<file path="src/rtl/pin_entry_frontend.sv">
// pin_entry_frontend: debounced button front end issuing PIN strobes with failed-attempt lockout
module pin_entry_frontend #(
  parameter int DEBOUNCE_CYCLES = 20,
  parameter int CNT_W = 21,
  parameter int RESULT_WINDOW = 8,
  parameter int MAX_ATTEMPTS = 3,
  parameter int LOCKOUT_CYCLES = 64
) (
  input  logic       Clk,
  input  logic       Reset,
  input  logic       RawOpenClose,
  input  logic       RawPINChange,
  input  logic [3:0] RawPIN,
  input  logic       InvalidFlag,
  output logic [3:0] UserPINRead,
  output logic       OpenClosePush,
  output logic       PINChangePush,
  output logic       LockoutActive,
  output logic [2:0] AttemptCount
);
  typedef enum logic [1:0] {NORMAL, WAIT_RESULT, LOCKED} state_t;
  state_t state, state_n;
  logic [5:0] sync1, sync2;
  logic [1:0] db, db_d, armed, press, settle;
  logic [CNT_W-1:0] db_cnt [2];
  logic [CNT_W-1:0] win, win_n, lock, lock_n;
  logic [2:0] attempts_n, attempts_inc;
  logic [3:0] pin_n;
  logic inv_q, inv_hit, oc_n, pc_n;
  assign press = db & ~db_d & armed;
  assign inv_hit = InvalidFlag & (~inv_q | win == CNT_W'(RESULT_WINDOW - 1));
  assign attempts_inc = AttemptCount == 3'(MAX_ATTEMPTS) ? AttemptCount : AttemptCount + 3'd1;
  assign LockoutActive = state == LOCKED;
  always_ff @(posedge Clk) begin
    if (Reset) begin
      sync1 <= '0;
      sync2 <= '0;
      db <= '0;
      db_d <= '0;
      armed <= '0;
      settle <= '0;
      db_cnt[0] <= '0;
      db_cnt[1] <= '0;
      inv_q <= 1'b0;
      state <= NORMAL;
      win <= '0;
      lock <= '0;
      AttemptCount <= '0;
      UserPINRead <= '0;
      OpenClosePush <= 1'b0;
      PINChangePush <= 1'b0;
    end else begin
      sync1 <= {RawPIN, RawPINChange, RawOpenClose};
      sync2 <= sync1;
      db_d <= db;
      inv_q <= InvalidFlag;
      settle <= settle[1] ? settle : settle + 2'd1;
      for (int i = 0; i < 2; i++) begin
        armed[i] <= armed[i] | (settle[1] & ~sync2[i] & ~db[i]);
        if (sync2[i] == db[i]) db_cnt[i] <= '0;
        else if (db_cnt[i] == CNT_W'(DEBOUNCE_CYCLES - 1)) begin
          db[i] <= ~db[i];
          db_cnt[i] <= '0;
        end else db_cnt[i] <= db_cnt[i] + CNT_W'(1);
      end
      state <= state_n;
      win <= win_n;
      lock <= lock_n;
      AttemptCount <= attempts_n;
      UserPINRead <= pin_n;
      OpenClosePush <= oc_n;
      PINChangePush <= pc_n;
    end
  end
  always_comb begin
    state_n = state;
    win_n = win + CNT_W'(1);
    lock_n = lock + CNT_W'(1);
    attempts_n = AttemptCount;
    pin_n = UserPINRead;
    oc_n = 1'b0;
    pc_n = 1'b0;
    if (state == NORMAL) begin
      oc_n = press[0];
      pc_n = press[1] & ~press[0];
      win_n = '0;
      if (|press) begin
        pin_n = sync2[5:2];
        state_n = WAIT_RESULT;
      end
    end else if (state == WAIT_RESULT) begin
      if (inv_hit) begin
        attempts_n = attempts_inc;
        lock_n = '0;
        state_n = attempts_inc == 3'(MAX_ATTEMPTS) ? LOCKED : NORMAL;
      end else if (win == CNT_W'(RESULT_WINDOW - 1)) begin
        attempts_n = '0;
        state_n = NORMAL;
      end
    end else if (lock == CNT_W'(LOCKOUT_CYCLES - 1)) begin
      attempts_n = '0;
      state_n = NORMAL;
    end
  end
endmodule

</file>
<file path="config.mk">
export PLATFORM = ihp-sg13g2
export DESIGN_NAME = pin_entry_frontend
export DESIGN_NICKNAME = d
export VERILOG_FILES = /design/src/rtl/pin_entry_frontend.sv
export SDC_FILE = /design/constraint.sdc
export NUM_CORES = 1
export LEC_CHECK = 0
export ABC_AREA = 1
export ABC_CLOCK_PERIOD_IN_PS = 1550
export BUFFER_PORTS_ARGS = -buffer_cell sg13g2_buf_2
export CAP_MARGIN = 20
export CORE_MARGIN = 35
export CORE_UTILIZATION = 54
export DETAILED_ROUTE_END_ITERATION = 7
export GPL_TIMING_DRIVEN = 0
export PLACE_DENSITY = 0.77
export SLEW_MARGIN = 20
export SYNTH_ARGS = -nofsm -noshare
export SYNTH_HDL_FRONTEND = slang
export SYNTH_SLANG_ARGS = --single-unit
</file>
<file path="constraint.sdc">
create_clock -name Clk -period 1.55 [get_ports Clk]
set_input_delay 0.0775 -clock Clk [delete_from_list [all_inputs] [get_ports Clk]]
set_output_delay 0.0775 -clock Clk [all_outputs]
set_load 0.02 [all_outputs]
</file>
==> results of run 1 <==
-- layout make-up --
cell class	instances	area [um2]	share of cell area, %
plain buffers	9	70.8	0.545
clock buffers	50	864	6.66
clock inverters	12	65.3	0.503
inverters	86	528	4.07
multi-input cells	354	3510	27.1
flip-flops and latches	116	5720	44.1
tie cells	116	842	6.49
repair buffers	154	1380	10.6
-- through the flow --
step / utilization [%] / setup WS, ns / hold slack, ns / power (mW)
after floorplan: - / -0.115 / 0.168 / 4.22
final: 76.5 / -0.207 / 0.181 / 6.72
after CTS: 74.2 / -0.200 / 0.168 / 6.72
after detailed placement: 62.0 / -0.483 / 0.233 / 4.25
after global placement: 61.5 / -0.331 / 0.231 / 4.24
after global routing: 76.5 / -0.379 / 0.153 / 6.92
-- tightest hold or removal path, cell delays in order --
cell	delay, ns
dlygate4sd3_1	0.36
buf_2	0.07
nor2b_1	0.06
-- flip-flops by register name (all words and copies together) (netlist names), 2 cells and up --
signal,flops
AttemptCount,3
lock,21
db,2
db_d,2
win,21
armed,2
sync1,6
db_cnt,42
settle,2
UserPINRead,4
state,2
sync2,6
-- power by group through the flow --
stage / clock, mW / sequential [mW] / combinational [mW]
after global routing: 2.66 / 4.11 / 0.158
final: 2.47 / 4.11 / 0.140
after detailed placement: 0 / 4.15 / 0.0973
after floorplan: 0 / 4.15 / 0.0726
after global placement: 0 / 4.15 / 0.0889
after CTS: 2.49 / 4.11 / 0.124
-- layer usage --
| metal | routed length [um] | global-route usage, % | vias up |
|---|---|---|---|
| Metal1 | - | - | 2472 |
| Metal2 | 10300 | 14.9 | 2079 |
| Metal3 | 6400 | 7.78 | 127 |
| Metal4 | 797 | 0.199 | 0 |
| Metal5 | 0 | 0 | - |
-- worst max-delay path by stage --
| stage | startpoint | endpoint | slack, ns | cells past startpoint |
|---|---|---|---|---|
| floorplan | lock[2] | lock[20] | -0.11 | 11 |
| finish | db_cnt[0][0] | db_cnt[0][19] | -0.21 | 11 |
| global placement | lock[1] | lock[20] | -0.33 | 11 |
| detailed placement | lock[1] | lock[20] | -0.48 | 11 |
| CTS | lock[1] | lock[20] | -0.20 | 11 |
| global route | db_cnt[0][0] | db_cnt[0][19] | -0.38 | 11 |
-- cell families (layout without fill, tap and decap cells) --
logic type	after synthesis	count (layout)	share of synthesized area, %
buf+inv	95	311	5.80
xor+xnor	3	3	0.462
other cells	1	116	0.0770
simple gates	317	317	30.1
flops	116	116	60.3
compound gates	34	34	3.31
-- layout by cell type (no fill, tap or decap), types with 2 or more instances in the layout --
master | netlist | final
and2_1 | 3 | 3
nand4_1 | 15 | 15
inv_2 | 0 | 14
buf_2 | 0 | 35
inv_1 | 85 | 79
dfrbpq_1 | 116 | 98
nor3_2 | 16 | 36
buf_1 | 9 | 111
nand3_1 | 11 | 11
dlygate4sd3_1 | 0 | 8
nor4_2 | 0 | 5
nand2_1 | 27 | 18
nor2b_2 | 1 | 4
nor2_2 | 0 | 21
nor4_1 | 11 | 6
inv_4 | 0 | 4
buf_4 | 0 | 37
nand2b_1 | 7 | 7
nor2_1 | 111 | 90
nor3_1 | 75 | 55
dfrbpq_2 | 0 | 18
a21oi_1 | 21 | 20
tiehi | 1 | 116
buf_8 | 0 | 22
nand2_2 | 6 | 15
nand3b_1 | 2 | 2
xnor2_1 | 2 | 2
nor2b_1 | 28 | 25
or4_1 | 2 | 2
o21ai_1 | 12 | 12
-- repair_timing --
item	CTS	global route
hold buffers	8	0
pin swaps	44	61
gates resized for setup	46	89
endpoints found under the setup margin	52	70
setup buffers	122	52
endpoints found under the hold margin	20	0
==> results.yml, run 1 <==
finish:
  post_route_cells_drive_above_1_share_pct: 23.9
  fin_nets: 895
  final.fill_count: 637
  instances_no_fill: 897
  syn2layout_area_growth_pct: 37.7
  insertedDiodeCount: 0
  final_area_mm2: 0.0130
timing:
  hold_violations: 0
  relSlewSlack_pct: 91.5
  min_period_ns: 1.76
  period_share_pct: 113
  slew_viol_final: 0
  tightest_slew_ns: 0.213
  drv_fanout: 1
  setup_violations: 15
  fin_worst_skew_ns: 0.00611
  rsz0062_at_grt: "yes"
  final.setup.tns_ns: -1.29
  setup_slack_ns: -0.207
  fmax_ghz: 0.569
setup_path:
  cp-start-kind: "flip-flop"
  cp_cell_sequence: "nand2_2 -> nor3_2 -> nand4_1 -> nor3_2 -> nand4_1 -> nor3_2 -> nand4_1 -> nor3_2 -> buf_1 -> o21ai_1 -> nor2b_1"
  r2r_start: "db_cnt[0][0]"
  crit_family: "simple AND/OR/NAND/NOR gates"
  crit_top_cell: "nor3_2"
  r2r_cells: 11
  path_max_fanout: 4
  crit_path_end_kind: "flip-flop"
  worstSetupPathType: "flip-flop to flip-flop"
  cp_slowest_cell: "dfrbpq_2"
  arrival_ns: 2.05
  r2r_setup_slack_ns: -0.21
  slowest_delay_ns: 0.19
  cp_num_buf_inv: 1
  regToRegEndpoint: "db_cnt[0][19]"
  critPathRequiredTime_ns: 1.84
clock_network:
  clockBufferDepth: 3
  clk_latency_ns: 0.42
  path_clk_slew_ns: 0.04
  h-tree-depth: 5
  cts-buffers-inserted: 49
  cts_tree: "built"
  numClockSinks: 116
  root_buffer: "buf_4"
route:
  wl_per_cell_um: 19.5
  num_vias: 4678
  routed_wl_um: 17500
  postRouteAntennaNets: 0
  drc: 0
  viasPerCell: 5.22
  drtIter0Drc: 306
  firstDrtPassIters: 5
yosys:
  synth_warnings: 1
  synth_cell_types: 26
  syn-instance-count: 566
  synth_top_area_share_pct: 60.3
  ys_ff_latch: 116
  yosysMostFrequentCell: "dfrbpq_1"
  synth_area_mm2: 0.00942
  synth_seq_area_share_pct: 60.3
  synth_common_cells: "dfrbpq_1, nor2_1, inv_1, nor3_1, nor2b_1"
  netlist_top_cells_area: "dfrbpq_1, nor2_1, nor3_1"
  ys.flop_type: "dfrbpq_1"
  yosys.area.top_type: "dfrbpq_1"
  synth.avg_cell_area_um2: 16.7
global_route:
  grt_overflow: 0
  grt_max_degree: 17
  grt_pass1_vias: 4689
  antenna_found_initial: 0
  grt_pass1_wl_um: 27400
  grtUsageTotal_pct: 5.51
die:
  die_h_um: 202
  start_util_pct: 55.6
  num_rows: 34
  coreArea_mm2: 0.0170
  die-area_mm2: 0.0408
  io_pins: 19
  fp.dieW_um: 202
  nWellTaps: 0
run_status:
  violations: "fanout limit, setup timing"
  status: "complete, but fails checks"
min_path:
  hold_path.class: "primary input to flip-flop"
  hold_start: "RawPIN[2]"
  hold-path-endpoint: "sync1[4]"
  whs_path_depth: 3
power_and_ir_drop:
  internal_power_mw: 5.71
  p_comb_share_pct: 2.1
  p_leak_nw: 345
  peakVddDrop_v: 0.00629
  p_seq_share_pct: 61.1
  power.density_mw_per_mm2: 518
  pwr-share-clk_pct: 36.8
  switching_share_pct: 15.1
  power.switching_mw: 1.01
run:
  cap_violations: 0
placement:
  gp_congestion: 0.489
  dp.cells: 711
  post-dp-hpwl_um: 10500
  io_buffers: 18
  placed_area_mm2: 0.0105
(Power assumes the default switching activity.)
==> run 2: changes to the inputs <==
--- a/config.mk
+++ b/config.mk
@@ -5,15 +5,14 @@
 export SDC_FILE = /design/constraint.sdc
 export NUM_CORES = 1
 export LEC_CHECK = 0
-export ABC_AREA = 1
 export ABC_CLOCK_PERIOD_IN_PS = 1550
 export BUFFER_PORTS_ARGS = -buffer_cell sg13g2_buf_2
 export CAP_MARGIN = 20
 export CORE_MARGIN = 35
-export CORE_UTILIZATION = 54
+export CORE_UTILIZATION = 55
 export DETAILED_ROUTE_END_ITERATION = 7
 export GPL_TIMING_DRIVEN = 0
-export PLACE_DENSITY = 0.77
+export PLACE_DENSITY = 0.84
 export SLEW_MARGIN = 20
 export SYNTH_ARGS = -nofsm -noshare
 export SYNTH_HDL_FRONTEND = slang
==> results.yml, run 2 <==
min_path:
  hold_path.class: "primary input to flip-flop"
finish:
  insertedDiodeCount: 0
  post_route_cells_drive_above_1_share_pct: 13.3
  multi_input_area_mm2: 0.00397
  fin_nets: 764
  reg_top3: "db_cnt (42), lock (21), win (21)"
  syn2layout_area_growth_pct: 23.1
  regArea_mm2: 0.00568
  final_core_util_pct: 71.3
  final.fill_count: 745
  largest_register: "db_cnt"
  mostFrequentLayoutCells: "dfrbpq_1, tiehi, nor2_1, xor2_1, nand2_1"
  largest_register_ffs: 42
timing:
  tightest_slew_ns: 0.295
  fin_worst_skew_ns: 0.00619
  min_period_ns: 1.45
  hold_violations: 0
  final.setup.tns_ns: 0
  relSlewSlack_pct: 88.2
  period_share_pct: 93.4
  setup_slack_ns: 0.102
  setup_violations: 0
  hold_ws_ns: 0.186
  fmax_ghz: 0.690
  drv_fanout: 1
  slew_viol_final: 0
yosys:
  ys.flop_type: "dfrbpq_1"
  synth_warnings: 1
  synth_area_mm2: 0.0100
  yosysMostFrequentCell: "dfrbpq_1"
  netlist_top_cells_area: "dfrbpq_1, nor2_1, xor2_1"
  syn-instance-count: 541
  synth_common_cells: "dfrbpq_1, nor2_1, xor2_1, nand2_1, xnor2_1"
  synth_top_area_share_pct: 56.8
  synth.avg_cell_area_um2: 18.5
  ys_ff_latch: 116
  synth_cell_types: 31
  yosys.area.top_type: "dfrbpq_1"
  synth_seq_area_share_pct: 56.8
setup_path:
  crit_family: "simple AND/OR/NAND/NOR gates"
  slowest_delay_ns: 0.23
  startpoint: "win[0]"
  critPathCapture: "win[20]"
  r2r_setup_slack_ns: 0.10
  r2r_start: "win[0]"
  cp-start-kind: "flip-flop"
  arrival_ns: 1.75
  cp_num_buf_inv: 3
  crit_cells: 8
  cp_slowest_cell: "dfrbpq_1"
  critPathRequiredTime_ns: 1.85
  regToRegEndpoint: "win[20]"
  worstSetupPathType: "flip-flop to flip-flop"
  cp_cell_sequence: "and3_1 -> buf_4 -> nand4_1 -> buf_2 -> buf_1 -> nor4_2 -> xnor2_1 -> nor2_1"
  path_max_fanout: 8
  crit_path_end_kind: "flip-flop"
  r2r_cells: 8
die:
  coreArea_mm2: 0.0173
  num_rows: 34
  nWellTaps: 0
  die-area_mm2: 0.0420
  fp.dieW_um: 205
  start_util_pct: 57.9
  io_pins: 19
  die_h_um: 205
route:
  viasPerCell: 5.34
  postRouteAntennaNets: 0
  drc: 0
  routed_wl_um: 15400
  wl_per_cell_um: 20.2
  firstDrtPassIters: 4
  num_vias: 4082
  drtIter0Drc: 255
run_status:
  violations: "fanout limit"
  status: "complete, but fails checks"
clock_network:
  numClockSinks: 116
  root_buffer: "buf_4"
  clockBufferDepth: 3
  h-tree-depth: 5
  clk_latency_ns: 0.42
  cts-buffers-inserted: 49
  cts_tree: "built"
  path_clk_slew_ns: 0.03
global_route:
  busiest_layer: "Metal2"
  metal2_usage_pct: 12.6
  grt_max_degree: 17
  grtUsageTotal_pct: 4.91
  grt_overflow: 0
  grtUsagemetal4_pct: 0
  use_metal3_pct: 7.58
  antenna_found_initial: 0
  grt_pass1_wl_um: 25100
  grt_pass1_vias: 4194
power_and_ir_drop:
  power.density_mw_per_mm2: 543
  power_mw: 6.69
  p_leak_nw: 380
  peakVddDrop_v: 0.0114
placement:
  dp_slack_ns: -0.00269
  io_buffers: 17
  post-dp-hpwl_um: 11000
  gp_congestion: 0.480
run:
  cap_violations: 0
## run 2: cell types whose count changed in the layout (fill, tap and decap cells not counted), moves of 22 or more
cell | before | now
xor2_1 | 1 | 49
buf_1 | 111 | 29
inv_1 | 79 | 29
nor3_2 | 36 | 2
nor3_1 | 55 | 11
xnor2_1 | 2 | 33
nand2_1 | 18 | 40
## run 2: per-stage QoR
stage / cells / cell area [um2]
after floorplan: 656 / 10800
after global placement: 673 / 11000
after detailed placement: 687 / 11100
after CTS: 759 / 12200
after global routing: 765 / 12300
final: 765 / 12300
## run 2: where the power goes
group | switching (mW) | internal (mW) | total, mW
Clock | 0.896 | 1.55 | 2.45
Sequential | 0.0160 | 4.09 | 4.11
Combinational | 0.0730 | 0.0561 | 0.129
## run 2: tightest hold or removal path, cell delays in order
cell	delay (ns)
dlygate4sd3_1	0.36
buf_2	0.07
nor2b_1	0.06
## run 2: final cells by class
| class | instances | area share [%] |
|---|---|---|
| Buffer | 28 | 2.74 |
| Clock buffer | 49 | 6.95 |
| Clock inverter | 12 | 0.530 |
| Inverter | 17 | 0.751 |
| Multi-Input combinational cell | 379 | 32.3 |
| Sequential cell | 116 | 46.1 |
| Tie cell | 116 | 6.83 |
| Timing Repair Buffer | 48 | 3.81 |
## run 2: routing by layer
layer   wire (um)  part of all wire [%]  vias to the layer above
Metal3       6230                    40                       59
Metal4        299                   1.9                        0
Metal2       8900                    58                     1822
Metal1          -                     -                     2201
Metal5          0                     0                        -
## run 2: cell families after synthesis
logic type	Yosys count	share of synthesized area, %
AO/OA/AOI/OAI	22	2.21
other	1	0.0725
AND/OR/NAND/NOR	273	24.4
multiplexers	2	0.363
buffers and inverters	45	4.30
XOR/XNOR	82	11.9
flip-flops	116	56.8
## run 2: repair_timing
item / 4_1_cts / 5_1_grt
setup buffers: 2 / 6
endpoints found under the hold margin: 9 / 0
gates resized for setup: 2 / 9
setup endpoints to repair: 26 / 49
pin swaps: 1 / 5
hold buffers: 9 / 0
## run 2: how the worst min path moves through the flow
stage                             from        to  slack (ns)  cells after the start
after global routing         RawPIN[3]  sync1[5]        0.16                      3
after floorplan            InvalidFlag     inv_q        0.17                      1
after global placement    RawOpenClose  sync1[0]        0.23                      2
after detailed placement     RawPIN[3]  sync1[5]        0.23                      2
after CTS                    RawPIN[3]  sync1[5]        0.17                      3
final                        RawPIN[1]  sync1[3]        0.19                      3
==> run 3: changes to the inputs <==
--- a/config.mk
+++ b/config.mk
@@ -8,6 +8,7 @@
 export ABC_CLOCK_PERIOD_IN_PS = 1550
 export BUFFER_PORTS_ARGS = -buffer_cell sg13g2_buf_2
 export CAP_MARGIN = 20
+export CORE_ASPECT_RATIO = 0.7
 export CORE_MARGIN = 35
 export CORE_UTILIZATION = 55
 export DETAILED_ROUTE_END_ITERATION = 7
==> results.yml, run 3 (synthesized netlist as in run 2, its figures left out) <==
run_status:
  status: "complete, but fails checks"
  violations: "fanout limit"
route:
  firstDrtPassIters: 4
  postRouteAntennaNets: 0
  viasPerCell: 5.34
  routed_wl_um: 16100
  drc: 0
  drtIter0Drc: 128
  wl_per_cell_um: 21.1
  num_vias: 4072
finish:
  mostFrequentLayoutCells: "dfrbpq_1, tiehi, nor2_1, xor2_1, nand2_1"
  post_route_cells_drive_above_1_share_pct: 12.6
  syn2layout_area_growth_pct: 29.0
  reg_top3: "db_cnt (42), lock (21), win (21)"
  fin_nets: 762
  largest_register_ffs: 42
  largest_register: "db_cnt"
  insertedDiodeCount: 0
  instances_no_fill: 763
  final_core_util_pct: 73.2
die:
  coreArea_mm2: 0.0176
  nWellTaps: 0
  num_rows: 29
  die-area_mm2: 0.0423
  die_h_um: 183
  io_pins: 19
  start_util_pct: 56.8
  fp.dieW_um: 231
setup_path:
  r2r_setup_slack_ns: 0.08
  worstSetupPathType: "flip-flop to flip-flop"
  slowest_delay_ns: 0.22
  cp_cell_sequence: "nor4_1 -> nand4_1 -> nor4_2 -> or3_1 -> buf_2 -> buf_4 -> buf_1 -> nor2_1"
  arrival_ns: 1.71
  path_max_fanout: 8
  cp_slowest_cell: "dfrbpq_1"
  cp-start-kind: "flip-flop"
  crit_path_end_kind: "flip-flop"
  critPathRequiredTime_ns: 1.79
clock_network:
  clk_latency_ns: 0.37
  cts_tree: "built"
  root_buffer: "buf_8"
  clockBufferDepth: 3
  numClockSinks: 116
  h-tree-depth: 5
  path_clk_slew_ns: 0.02
  cts-buffers-inserted: 49
power_and_ir_drop:
  p_leak_nw: 385
  pwr-share-clk_pct: 50.2
  internal_power_mw: 7.24
  power.density_mw_per_mm2: 662
  p_comb_share_pct: 1.5
  switching_share_pct: 15.3
  p_seq_share_pct: 48.3
  power.switching_mw: 1.30
  peakVddDrop_v: 0.0142
timing:
  period_share_pct: 94.7
  slew_viol_final: 0
  fin_worst_skew_ns: 0.00673
  setup_violations: 0
  hold_violations: 0
  relSlewSlack_pct: 88.0
  drv_fanout: 1
  fmax_ghz: 0.681
  min_period_ns: 1.47
  tightest_slew_ns: 0.301
run:
  cap_violations: 0
global_route:
  grt_pass1_vias: 4284
  grt_pass1_wl_um: 26100
  grtUsageTotal_pct: 5.13
  grt_overflow: 0
  grt_max_degree: 17
  antenna_found_initial: 0
min_path:
  hold_path.class: "primary input to flip-flop"
placement:
  io_buffers: 17
  gp_congestion: 0.489
  dp.cells: 687
  post-dp-hpwl_um: 11100
==> run 3: cell count changes in the layout (fill, tap and decap cells not counted) <==
cell / delta
buf_16: +16
buf_2: -2
buf_4: -33
buf_8: +17
nor4_1: +4
nor4_2: -4
==> run 3: routing by layer <==
metal | GRT usage [%] | wire, um
Metal3 | 7.95 | 6560
Metal5 | 0 | 0
Metal2 | 13.1 | 9260
Metal4 | 0.0709 | 257
==> run 3: critical path: cells and delay by family, from the launching register on <==
| kind | cells | cell delay, ns |
|---|---|---|
| flops | 1 | 0.22 |
| buf+inv | 3 | 0.32 |
| simple gates | 5 | 0.81 |
==> run 3: worst paths after layout <==
| kind | from | end | cells after the start |
|---|---|---|---|
| hold / removal | RawPIN[2] | sync1[4] | 3 |
| hold reg to reg | sync1[3] | sync2[3] | 1 |
| setup / recovery | db_cnt[0][14] | db_cnt[0][10] | 8 |
| setup reg to reg | db_cnt[0][14] | db_cnt[0][10] | 8 |
==> run 3: power groups by stage <==
stage / Sequential, mW / Combinational [mW] / Clock [mW]
after global placement: 4.15 / 0.102 / 0
final: 4.12 / 0.131 / 4.29
after detailed placement: 4.15 / 0.109 / 0
after floorplan: 4.15 / 0.0854 / 0
after global routing: 4.12 / 0.147 / 4.48
after CTS: 4.12 / 0.124 / 4.31
==> run 3: area by class of cell <==
type / instances / area [um2]
inverters: 17 / 92.5
tie cells: 116 / 842
repair buffers: 46 / 452
fillers: 751 / 4720
flip-flops and latches: 116 / 5680
plain buffers: 28 / 337
clock inverters: 12 / 65.3
clock buffers: 49 / 1500
multi-input cells: 379 / 3930
==> run 3: what timing repair did <==
item | CTS | global route
hold buffers | 9 | 0
setup endpoints to repair | 32 | 51
setup buffers | 1 | 5
pin swaps | 1 | 4
hold endpoints to repair | 8 | 0
gates resized for setup | 1 | 6
==> run 3: through the flow <==
stage / setup WS (ns) / power, mW / hold slack (ns) / area (um2) / TNS [ns]
CTS: 0.0160 / 8.56 / 0.220 / 12800 / 0
floorplan: 0.385 / 4.23 / 0.168 / 10800 / 0
global placement: 0.210 / 4.25 / 0.233 / 11000 / 0
detailed placement: -0.0479 / 4.26 / 0.233 / 11100 / -0.898
global route: -0.00763 / 8.75 / 0.215 / 12900 / -0.00763
finish: 0.0824 / 8.54 / 0.242 / 12900 / 0
